## src/rtl/sprite_layer.sv

```systemverilog
// sprite_layer: double-buffered sprite slot table with a two-stage
// per-pixel hit/shape pipeline and lowest-index priority.
`ifndef H_DISP_LEN
`define H_DISP_LEN 10
`endif
`ifndef V_DISP_LEN
`define V_DISP_LEN 9
`endif
`ifndef COLOR_RGB_DEPTH
`define COLOR_RGB_DEPTH 12
`endif

module sprite_layer #(
  parameter int SLOTS = 8,
  parameter int SPR_W = 4,
  parameter int SPR_H = 8,
  parameter logic [`COLOR_RGB_DEPTH-1:0] SPR_RGB = 12'hff0
) (
  input  logic                        clk,
  input  logic                        rst_n,
  input  logic                        wr_valid_i,
  output logic                        wr_ready_o,
  input  logic [$clog2(SLOTS)-1:0]    wr_slot_i,
  input  logic                        wr_act_i,
  input  logic [`H_DISP_LEN-1:0]      wr_x_i,
  input  logic [`V_DISP_LEN-1:0]      wr_y_i,
  input  logic                        frame_start_i,
  input  logic                        req_valid_i,
  input  logic [`H_DISP_LEN-1:0]      req_x_addr_i,
  input  logic [`V_DISP_LEN-1:0]      req_y_addr_i,
  output logic [`COLOR_RGB_DEPTH-1:0] rgb_o,
  output logic                        alpha_o,
  output logic [$clog2(SLOTS)-1:0]    hit_slot_o,
  output logic [$clog2(SLOTS):0]      active_cnt_o
);
  localparam int SW  = $clog2(SLOTS);
  localparam int XW  = `H_DISP_LEN;
  localparam int YW  = `V_DISP_LEN;
  localparam int CD  = `COLOR_RGB_DEPTH;
  localparam int DXW = (SPR_W > 1) ? $clog2(SPR_W) : 1;
  localparam int DYW = (SPR_H > 1) ? $clog2(SPR_H) : 1;

  logic [SLOTS-1:0]          sh_act_q, ac_act_q;
  logic [SLOTS-1:0][XW-1:0]  sh_x_q, ac_x_q;
  logic [SLOTS-1:0][YW-1:0]  sh_y_q, ac_y_q;
  logic [SW:0]               cnt_q, cnt_d;

  logic                      s1_vld_q;
  logic [SLOTS-1:0]          s1_hit_q, s1_hit_d;
  logic [SLOTS-1:0][DXW-1:0] s1_dx_q, s1_dx_d;
  logic [SLOTS-1:0][DYW-1:0] s1_dy_q, s1_dy_d;

  logic [CD-1:0]             rgb_q, rgb_d;
  logic                      alpha_q, alpha_d;
  logic [SW-1:0]             hit_q, hit_d;

  assign wr_ready_o = rst_n & ~frame_start_i;

  // Shadow table takes accepted writes; writes stall during a commit.
  always_ff @(posedge clk) begin
    if (!rst_n) begin
      sh_act_q <= '0;
      sh_x_q   <= '0;
      sh_y_q   <= '0;
    end else if (wr_valid_i && wr_ready_o) begin
      sh_act_q[wr_slot_i] <= wr_act_i;
      sh_x_q[wr_slot_i]   <= wr_x_i;
      sh_y_q[wr_slot_i]   <= wr_y_i;
    end
  end

  // Active table copies the whole shadow table on frame start.
  always_ff @(posedge clk) begin
    if (!rst_n) begin
      ac_act_q <= '0;
      ac_x_q   <= '0;
      ac_y_q   <= '0;
    end else if (frame_start_i) begin
      ac_act_q <= sh_act_q;
      ac_x_q   <= sh_x_q;
      ac_y_q   <= sh_y_q;
    end
  end

  // Popcount of active slots, registered one cycle behind the table.
  always_comb begin
    cnt_d = '0;
    for (int i = 0; i < SLOTS; i++)
      cnt_d = cnt_d + (SW+1)'(ac_act_q[i]);
  end

  // Per-slot box test and in-sprite offsets; sums are one bit wider.
  always_comb begin
    logic [XW:0]   xe;
    logic [YW:0]   ye;
    logic [XW-1:0] ddx;
    logic [YW-1:0] ddy;
    s1_hit_d = '0;
    s1_dx_d  = '0;
    s1_dy_d  = '0;
    for (int i = 0; i < SLOTS; i++) begin
      xe  = {1'b0, ac_x_q[i]} + (XW+1)'(SPR_W);
      ye  = {1'b0, ac_y_q[i]} + (YW+1)'(SPR_H);
      ddx = req_x_addr_i - ac_x_q[i];
      ddy = req_y_addr_i - ac_y_q[i];
      s1_hit_d[i] = ac_act_q[i]
                  && (req_x_addr_i >= ac_x_q[i])
                  && ({1'b0, req_x_addr_i} < xe)
                  && (req_y_addr_i >= ac_y_q[i])
                  && ({1'b0, req_y_addr_i} < ye);
      s1_dx_d[i] = ddx[DXW-1:0];
      s1_dy_d[i] = ddy[DYW-1:0];
    end
  end

  // Stage 1 register.
  always_ff @(posedge clk) begin
    if (!rst_n) begin
      s1_vld_q <= 1'b0;
      s1_hit_q <= '0;
      s1_dx_q  <= '0;
      s1_dy_q  <= '0;
      cnt_q    <= '0;
    end else begin
      s1_vld_q <= req_valid_i;
      s1_hit_q <= s1_hit_d;
      s1_dx_q  <= s1_dx_d;
      s1_dy_q  <= s1_dy_d;
      cnt_q    <= cnt_d;
    end
  end

  // Lowest-index box hit wins; its shape bit alone decides coverage.
  always_comb begin
    logic [SW-1:0]    sel;
    logic             any;
    logic [SPR_W-1:0] row;
    logic [DXW-1:0]   col;
    logic             shp;
    sel = '0;
    any = 1'b0;
    for (int i = SLOTS-1; i >= 0; i--) begin
      if (s1_hit_q[i]) begin
        sel = SW'(i);
        any = 1'b1;
      end
    end
    row = '1;
    if (s1_dy_q[sel] == '0 || s1_dy_q[sel] == DYW'(SPR_H-1)) begin
      row[SPR_W-1] = 1'b0;
      row[0]       = 1'b0;
    end
    col     = DXW'(SPR_W-1) - s1_dx_q[sel];
    shp     = row[col];
    alpha_d = s1_vld_q & any & shp;
    rgb_d   = alpha_d ? SPR_RGB : '0;
    hit_d   = alpha_d ? sel : '0;
  end

  // Stage 2 output register.
  always_ff @(posedge clk) begin
    if (!rst_n) begin
      rgb_q   <= '0;
      alpha_q <= 1'b0;
      hit_q   <= '0;
    end else begin
      rgb_q   <= rgb_d;
      alpha_q <= alpha_d;
      hit_q   <= hit_d;
    end
  end

  assign rgb_o        = rgb_q;
  assign alpha_o      = alpha_q;
  assign hit_slot_o   = hit_q;
  assign active_cnt_o = cnt_q;
endmodule

```

## config.mk

```make
export PLATFORM = ihp-sg13g2
export DESIGN_NAME = sprite_layer
export DESIGN_NICKNAME = d
export VERILOG_FILES = /design/src/rtl/sprite_layer.sv
export SDC_FILE = /design/constraint.sdc
export NUM_CORES = 1
export LEC_CHECK = 0
export BUFFER_PORTS_ARGS = -buffer_cell sg13g2_buf_4
export CORE_ASPECT_RATIO = 2
export CORE_MARGIN = 18
export CORE_UTILIZATION = 50
export DETAILED_ROUTE_END_ITERATION = 8
export PLACE_DENSITY = 0.68
export SYNTH_ARGS = -nofsm -noshare
export SYNTH_HDL_FRONTEND = slang
export SYNTH_SLANG_ARGS = --single-unit
```

## constraint.sdc

```tcl
create_clock -name clk -period 1.6 [get_ports clk]
set_input_delay 0.08 -clock clk [delete_from_list [all_inputs] [get_ports clk]]
set_output_delay 0.08 -clock clk [all_outputs]
set_load 0.02 [all_outputs]
```

==> flow_metrics.tcl, run 1 <==
set metrics [dict create \
    outcome "completed" \
    endpoint "s1_hit_q[6]" \
    synth-seq-cells 377 \
    first_iter_violations 1960 \
    grt_pass1_vias 20500 \
    ys_seq_area_frac 0.442 \
    cp_cell_sequence "nand2b_1, a21o_2, o21ai_1, nand3_1, buf_1, a21oi_2, a21oi_2, o21ai_1, a221oi_1, nor4_2" \
    crit_path_start "ac_y_q[55]" \
    slew_headroom 0.871 \
    via_count 22400 \
    synth.most_common_cell "a21oi_1" \
    grt_max_degree 9 \
    die_y_um 445 \
    synth_comb_area_leader "simple AND/OR/NAND/NOR gates" \
    numCtsBuffers 57 \
    fin_util 0.590 \
    ant_nets 0 \
    place_ws_ns -0.0218 \
    yosysTopAreaCell "dfrbpq_1" \
    synthSimpleGateAreaFrac 0.260 \
    cp_max_fo 4 \
    nFillCells 4591 \
    end_kind "flip-flop" \
    grt_overflow 0 \
    synth_top_area_share 0.442 \
    regToRegSetupSlack_ns 0.04 \
    track_usage 0.128 \
    fp.dieW_um 240 \
    drv_fanout 0 \
    drv_cap 0 \
    muxShareOfSynthArea 0.00269 \
    critPathArrivalTime_ns 1.71 \
    viasPerCell 6.33 \
    gp_congestion 0.616 \
    dieArea_um2 107000 \
    grt_pass1_wl_mm 154 \
    dr.pass1.iters 5 \
    start_util 0.506 \
    antenna_found_initial 2 \
    synth_compound_area_frac 0.180 \
    root_buffer "buf_16" \
    area_growth_pct 16.6 \
    ios 68 \
    fin_skew_ns 0.0104 \
    finalNetCount 3594 \
    clockBufferDepth 3 \
    drc 0 \
    required_ns 1.75 \
    rsz0062_at_grt "yes" \
    power.leakage_nw 2320 \
    insertion_delay_ns 0.29 \
    taps 0 \
    slowest_delay_ns 0.19 \
    htreeDepth 3 \
    fin_cells 3547 \
    drt_wl_total_mm 104 \
    fmax_ghz 0.641 \
    min_period_over_period 0.975 \
    ir_drop_mv 33.8 \
    rows 107 \
    hold_viol_final 0 \
    setup_viol 0 \
    synth_cell_type_count 40 \
    worst_slew_pin_slew_ns 0.325 \
    syn_area_per_cell_um2 13.9 \
    hpwl_mm 86.5 \
    drive_above_1_share 0.0668 \
    cp-start-kind "flip-flop" \
    r2r_start "ac_y_q[55]" \
    wire_per_inst_um 29.4 \
    r2r_cells 10 \
    syn_area_um2 41800 \
    path_class "reg2reg" \
    cts_sinks 377 \
    cts_tree "built" \
    slew_violations 0 \
    yosys_warnings 1 \
    finalWorstSetupSlack_ns 0.0400 \
    dp_cells 3438 \
    min_period_ns 1.56 \
    core_um2 82500 \
    synth_top_cells_by_count "a21oi_1, nand2_1, dfrbpq_1" \
    synth.area.top_cells "dfrbpq_1, a21oi_1, nand2_1, nand2b_1, buf_1" \
    finalSetupTns_ns 0 \
    synthXorXnorAreaFrac 0.0309 \
    syn_inst 3004 \
    ys.flop_type "dfrbpq_1" \
    diodes 0 \
    worstReg2RegEnd "s1_hit_q[6]" \
    p_per_area_nw_per_um2 456 \
    path_clk_slew_ns 0.03 \
    port_buffers 63 \
    min_path_type "in2reg" \
    cp_slowest_cell "dfrbpq_2" \
]
-- worst min path at each step --
stage / start / cells past startpoint / to
final: req_y_addr_i[0] / 4 / s1_dy_q[0]
after global routing: req_y_addr_i[0] / 4 / s1_dy_q[3]
after CTS: req_y_addr_i[0] / 3 / s1_dy_q[12]
after detailed placement: req_valid_i / 2 / s1_vld_q
after global placement: req_valid_i / 2 / s1_vld_q
after floorplan: req_valid_i / 1 / s1_vld_q
-- layer usage --
metal | routed length (um) | part of all wire | vias up | global-route usage
Metal1 | - | - | 10900 | -
Metal2 | 57400 | 0.55 | 10200 | 0.367
Metal3 | 30100 | 0.29 | 1299 | 0.127
Metal4 | 16800 | 0.16 | 13 | 0.0512
Metal5 | 54 | 0.00052 | - | 0
-- report_power, final --
part	internal [mW]	switching, mW
Combinational	0.426	0.748
Clock	5.27	2.84
Sequential	12.9	0.0379
-- sequential cells by signal, summed over array words and instances, names as in the netlist --
register / count
ac_act_q: 8
ac_x_q: 80
ac_y_q: 72
active_cnt_o: 4
hit_slot_o: 3
rgb_o: 1
s1_dx_q: 16
s1_dy_q: 24
s1_hit_q: 8
s1_vld_q: 1
sh_act_q: 8
sh_x_q: 80
sh_y_q: 72
-- cells by family after synthesis --
kind of cell	Yosys count
AOI/OAI and AO/OA	779
xor gates and xnor gates	89
buffers and inverters	449
DFF	377
muxes	5
other	2
and+or+nand+nor	1303
-- cells in the final DEF, fill, tap and decap left out, types with 7 or more instances in the layout --
master,count
a21oi_1,472
buf_1,317
nand3b_1,7
and2_1,27
a21oi_2,13
buf_8,16
a21o_1,27
xor2_1,21
nand3_1,46
tiehi,377
buf_4,68
nand2b_1,368
dfrbpq_2,13
nand2_1,476
buf_16,58
dfrbpq_1,364
nor2_2,7
nand4_1,20
a22oi_1,41
nor2b_1,51
dlygate4sd3_1,22
or4_1,7
inv_1,93
nor2_1,179
a221oi_1,49
nor3_1,48
or2_1,16
xnor2_1,68
o21ai_1,174
buf_2,34
nor4_1,20
-- critical path: cells and delay by family, from the launching register on --
kind            cells  cell delay [ns]
compound gates      6             0.77
simple gates        3             0.37
flops               1             0.19
buf+inv             1             0.11
-- metrics by stage --
step | cell area, um2 | total power [mW] | hold slack [ns]
after floorplan | 44500 | 13.8 | 0.171
after global placement | 45300 | 14.1 | 0.241
after detailed placement | 45300 | 14.1 | 0.238
after CTS | 48300 | 22.2 | 0.00151
after global routing | 48700 | 22.7 | 0.0233
final | 48700 | 22.2 | 0.0827
-- layout make-up --
cell class,instances,area [um2],share of cell area
Tie cell,381,2770,0.0568
Inverter,97,537,0.0110
Clock buffer,58,2630,0.0540
Multi-Input combinational cell,2176,19900,0.409
Clock inverter,1,5.44,0.000112
Timing Repair Buffer,457,4330,0.0890
Sequential cell,377,18500,0.380
-- timing repair --
item | in CTS | in global routing
gates resized for setup | 6 | 42
endpoints found under the hold margin | 149 | 1
pin swaps | 8 | 35
endpoints found under the setup margin | 4 | 10
setup buffers | 4 | 24
hold buffers | 21 | 1
No activity file was read; power rests on OpenSTA's default activity.
==> run 2: changes to the inputs <==
ABC_AREA = 1   (was not set)
PLACE_DENSITY = 0.7   (was 0.68)
==> run 2 against run 1 <==
Net effect: core utilization rose by 0.14 points; final area down 9.2%; combinational power grew 47%; worst setup slack gained 0.048 ns; sequential power grew 4%; synthesized cell count shrank 10%; sequential share of layout area grew 3.8 points; clock skew is 0.0037 ns lower; routed wire length fell by 19%; global-route usage down 1.4 points.
==> flow_metrics.tcl, run 2 <==
set metrics [dict create \
    grt_pass1_wl_mm 127 \
    worstReg2RegEnd "s1_hit_q[5]" \
    crit_buf_inv 4 \
    synth-seq-cells 377 \
    cpMostUsedCell "nand2_1" \
    taps 0 \
    finalPower_mw 23.2 \
    finalNetCount 3249 \
    critPathArrivalTime_ns 1.66 \
    ir_drop_mv 56.7 \
    rows 102 \
    grt_max_degree 9 \
    syn_area_per_cell_um2 14.0 \
    drive_above_1_share 0.0531 \
    required_ns 1.74 \
    ios 68 \
    r2r_cells 14 \
    diodes 0 \
    cp_slowest_cell "dlygate4sd3_1" \
    synth_cell_type_count 31 \
    slew_violations 0 \
    clockBufferDepth 3 \
    synth_top_area_share 0.489 \
    cp_max_fo 7 \
    nFillCells 4099 \
    drv_cap 0 \
    slowest_delay_ns 0.35 \
    hp-start "wr_x_i[9]" \
    grt_overflow 0 \
    slew_headroom 0.877 \
    viasPerCell 6.04 \
    start_util 0.505 \
    hold_viol_final 0 \
    yosysTopAreaCell "dfrbpq_1" \
    place_ws_ns 0.0726 \
    area_growth_pct 17.2 \
    hold_depth 3 \
    mostFrequentLayoutCells "o21ai_1, a21oi_1, tiehi" \
    fp.dieW_um 230 \
    fmax_ghz 0.661 \
    p_per_area_nw_per_um2 524 \
    power.leakage_nw 2120 \
    min_path_type "in2reg" \
    cts_sinks 377 \
    via_count 19400 \
    outcome "completed" \
    worst_slew_pin_slew_ns 0.308 \
    track_usage 0.114 \
    yosys_warnings 1 \
    holdPathEnd "sh_x_q[69]" \
    numCtsBuffers 57 \
    cp-start-kind "primary input" \
    r2r_start "ac_x_q[51]" \
    path_clk_slew_ns 0.03 \
    drc 0 \
    antenna_found_initial 0 \
    grt_pass1_vias 17900 \
    drv_fanout 0 \
    gp_congestion 0.535 \
    path_class "in2reg" \
    ant_nets 0 \
    port_buffers 63 \
    htreeDepth 3 \
    dr.pass1.iters 5 \
    regToRegSetupSlack_ns 0.11 \
    finalWorstSetupSlack_ns 0.0876 \
    cp_cell_sequence "dlygate4sd3_1, buf_4, inv_2, nand2_1, nand2_1, o21ai_1, buf_8, o21ai_1, nand2_1, nand2_1, nand2_1, nand2_1, nand2_1, nand3_1, nand2_1, nand3_1, nor2b_1" \
    core_um2 74800 \
    cp_top_family "simple AND/OR/NAND/NOR gates" \
    dieArea_um2 97800 \
    synth_top_cells_by_count "a21oi_1, o21ai_1, dfrbpq_1" \
    ys_seq_area_frac 0.489 \
    wire_per_inst_um 26.3 \
    syn_inst 2689 \
    ys.flop_type "dfrbpq_1" \
    drt_wl_total_mm 84.4 \
    hpwl_mm 68.7 \
    min_period_over_period 0.945 \
    first_iter_violations 1602 \
    insertion_delay_ns 0.29 \
    stdcell_area_um2 44200 \
    min_period_ns 1.51 \
    synth.area.top_cells "dfrbpq_1, a21oi_1, o21ai_1, nand2_1, inv_1" \
    hold_slack_ns 0.0472 \
    cts_tree "built" \
    fin_skew_ns 0.00674 \
    root_buffer "buf_16" \
    die_y_um 425 \
    syn_area_um2 37700 \
    post_dp_cell_area_um2 41300 \
    end_kind "flip-flop" \
    reg.largest.list "ac_x_q (80), sh_x_q (80)" \
    setup_viol 0 \
]
-- run 2: routing by layer --
layer	vias up	part of all wire	wire length, um	global-route usage
Metal5	-	0.00014	12	0
Metal4	6	0.12	10000	0.0242
Metal3	888	0.32	27100	0.130
Metal2	8728	0.56	47200	0.323
Metal1	9733	-	-	-
-- run 2: worst register-to-register path, delay by kind of cell, from the launching register on --
kind	cells	stage delay, ns
XOR/XNOR	1	0.15
AND/OR/NAND/NOR	10	0.69
flip-flops	1	0.21
AO/OA/AOI/OAI	2	0.17
buffers and inverters	1	0.13
-- run 2: logic make-up after synthesis --
| group | synth area share |
|---|---|
| simple gates | 0.130 |
| compound gates | 0.238 |
| other cells | 0.000385 |
| buf+inv | 0.108 |
| flops | 0.489 |
| xor+xnor | 0.0346 |
-- run 2: stage by stage --
| stage | util | TNS (ns) | cells |
|---|---|---|---|
| 3_5_place_dp | 0.553 | 0 | 3128 |
| 4_1_cts | 0.590 | 0 | 3194 |
| 3_3_place_gp | 0.553 | 0 | 3128 |
| 6_report | 0.592 | 0 | 3202 |
| 5_1_grt | 0.592 | -0.00518 | 3202 |
| 2_1_floorplan | - | 0 | 3068 |
-- run 2: repair_timing --
action / CTS / global route
setup buffers: 0 / 1
resized for setup: 0 / 3
endpoints found under the hold margin: 23 / 8
hold buffers: 7 / 7
endpoints found under the setup margin: 0 / 4
-- run 2: cell type report --
class	count	area, um2	share of cell area
Tie cell	381	2770	0.0625
Clock buffer	58	2630	0.0595
Multi-Input combinational cell	1684	15200	0.344
Sequential cell	377	18500	0.418
Inverter	366	2000	0.0453
Timing Repair Buffer	335	3150	0.0712
Clock inverter	1	5.44	0.000123
-- run 2: report_power, final --
group	switching (mW)	internal, mW
logic	1.12	0.601
registers	0.215	13.2
clock network	2.79	5.27
total	4.13	19.0
-- run 2: worst max path at each step --
stage	to	slack (ns)	cells past startpoint	from
floorplan	s1_hit_q[7]	0.37	11	ac_x_q[73]
global placement	s1_hit_q[5]	0.14	14	req_y_addr_i[1]
detailed placement	active_cnt_o[1]	0.07	11	ac_act_q[0]
CTS	active_cnt_o[1]	0.07	11	ac_act_q[0]
global route	s1_hit_q[5]	-0.005	14	ac_x_q[51]
finish	s1_hit_q[5]	0.09	17	req_x_addr_i[0]
==> run 3: changes to the inputs <==
ABC_AREA = not set   (was 1)
CTS_BUF_LIST = sg13g2_buf_2   (was not set)
==> run 3 against run 2 <==
Net effect: the flow now finishes with violations (fanout limit); non-clock buffer count increased by 167; global-route usage increased by 1.3 points; critical path type is now reg2reg; first-iteration DRC count rose by 18%; hold slack improved by 0.015 ns; cell count grew 15%.
==> flow_metrics.tcl, run 3 (synthesis gave the netlist of run 1 again) <==
set metrics [dict create \
    diodes 0 \
    worstReg2RegEnd "active_cnt_o[2]" \
    port_buffers 63 \
    hold_slack_ns 0.0623 \
    dr.pass1.iters 5 \
    fmax_ghz 0.630 \
    drv_cap 0 \
    reg.largest.list "ac_x_q (80), sh_x_q (80)" \
    multi_input_area_um2 19900 \
    gp_congestion 0.578 \
    htreeDepth 4 \
    ant_nets 0 \
    use_metal3 0.127 \
    rsz0062_at_grt "yes" \
    dieArea_um2 107000 \
    fin_skew_ns 0.0677 \
    cts_tree "built" \
    post_dp_cell_area_um2 45400 \
    min_path_type "in2reg" \
    clockBufferDepth 3 \
    drv_fanout 1 \
    path_class "reg2reg" \
    grt_max_degree 17 \
    cp_max_fo 7 \
    drc 0 \
    hold_viol_final 0 \
    nFillCells 4710 \
    root_buffer "buf_2" \
    core_um2 82500 \
    path_clk_slew_ns 0.06 \
    finalNetCount 3681 \
    finalSetupTns_ns 0 \
    grt_overflow 0 \
    finalPower_mw 17.9 \
    slew_violations 0 \
    setup_viol 0 \
    stdcell_area_um2 47900 \
    seqCellArea_um2 18500 \
    failed_checks "fanout limit" \
    place_ws_ns 0.0141 \
    hp-start "frame_start_i" \
    cts_sinks 377 \
    regToRegSetupSlack_ns 0.01 \
    first_iter_violations 1890 \
    drive_above_1_share 0.0779 \
    min_period_ns 1.59 \
    wire_per_inst_um 28.3 \
    area_growth_pct 14.7 \
    ios 68 \
    cp-start-kind "flip-flop" \
    mostFrequentLayoutCells "a21oi_1, nand2_1, tiehi" \
    via_count 22700 \
    outcome "finished, violations left" \
    p_per_area_nw_per_um2 374 \
    required_ns 2.05 \
    slew_headroom 0.832 \
    min_period_over_period 0.991 \
    critPathArrivalTime_ns 2.04 \
    die_y_um 445 \
    use_metal4 0.0509 \
    viasPerCell 6.17 \
    r2r_start "ac_act_q[3]" \
    hpwl_mm 85.4 \
    worst_slew_pin_slew_ns 0.422 \
    grt_pass1_wl_mm 153 \
    power.leakage_nw 2320 \
    track_usage 0.127 \
    insertion_delay_ns 0.62 \
    drt_wl_total_mm 104 \
    r2r_cells 11 \
    busiest_layer "Metal2" \
    finalWorstSetupSlack_ns 0.0136 \
    layout_commonest_cell "a21oi_1" \
    taps 0 \
    holdPathEnd "sh_x_q[48]" \
    start_util 0.506 \
    rows 107 \
    fp.dieW_um 240 \
    numCtsBuffers 99 \
    ir_drop_mv 9.77 \
    hold_depth 7 \
    end_kind "flip-flop" \
    antenna_found_initial 2 \
    grtUsagemetal2 0.362 \
    grt_pass1_vias 20800 \
]
==> run 3: cell type report <==
cell class              count  share of cell area
clock buffers             113              0.0214
clock inverters            37             0.00428
inverters                  97              0.0112
multi-input cells        2176               0.415
flip-flops and latches    377               0.386
tie cells                 381              0.0577
repair buffers            502               0.104
==> run 3: critical path: stages, from the launching register on <==
cell and delay (ns):
dfrbpq_1 0.21, buf_4 0.13, inv_1 0.05, a21oi_1 0.10
a22oi_1 0.10, o21ai_1 0.15, a221oi_1 0.07, buf_2 0.11
mux2_2 0.14, nand2_1 0.06, a21oi_1 0.12, mux2_1 0.18
==> run 3: per-stage QoR <==
| step | instances | utilization |
|---|---|---|
| floorplan | 3383 | - |
| global route | 3683 | 0.581 |
| detailed placement | 3457 | 0.550 |
| global placement | 3455 | 0.550 |
| finish | 3683 | 0.581 |
| CTS | 3664 | 0.576 |
==> run 3: worst max-delay path by stage <==
stage | start | endpoint
floorplan | ac_act_q[5] | active_cnt_o[2]
global placement | ac_y_q[18] | s1_hit_q[2]
detailed placement | rst_n | sh_y_q[18]
CTS | ac_y_q[18] | s1_hit_q[2]
global route | ac_act_q[3] | active_cnt_o[2]
finish | ac_act_q[3] | active_cnt_o[2]
==> run 3: what timing repair did <==
item | 4_1_cts | 5_1_grt
gates resized for setup | 0 | 37
endpoints found under the setup margin | 1 | 12
setup buffers | 2 | 13
pin swaps | 1 | 19
hold buffers | 55 | 7
endpoints found under the hold margin | 231 | 14
==> run 3: power by group <==
group | internal (mW) | total [mW] | switching, mW
clock network | 1.45 | 3.90 | 2.45
logic | 0.468 | 1.23 | 0.759
registers | 12.7 | 12.8 | 0.0382
==> run 3: routing by layer <==
metal   part of all wire  up-vias  routed length, um
Metal1                 -    11100                  -
Metal2              0.54    10400              56700
Metal3              0.29     1273              30600
Metal4              0.16       12              16800
Metal5           0.00014        -                 15
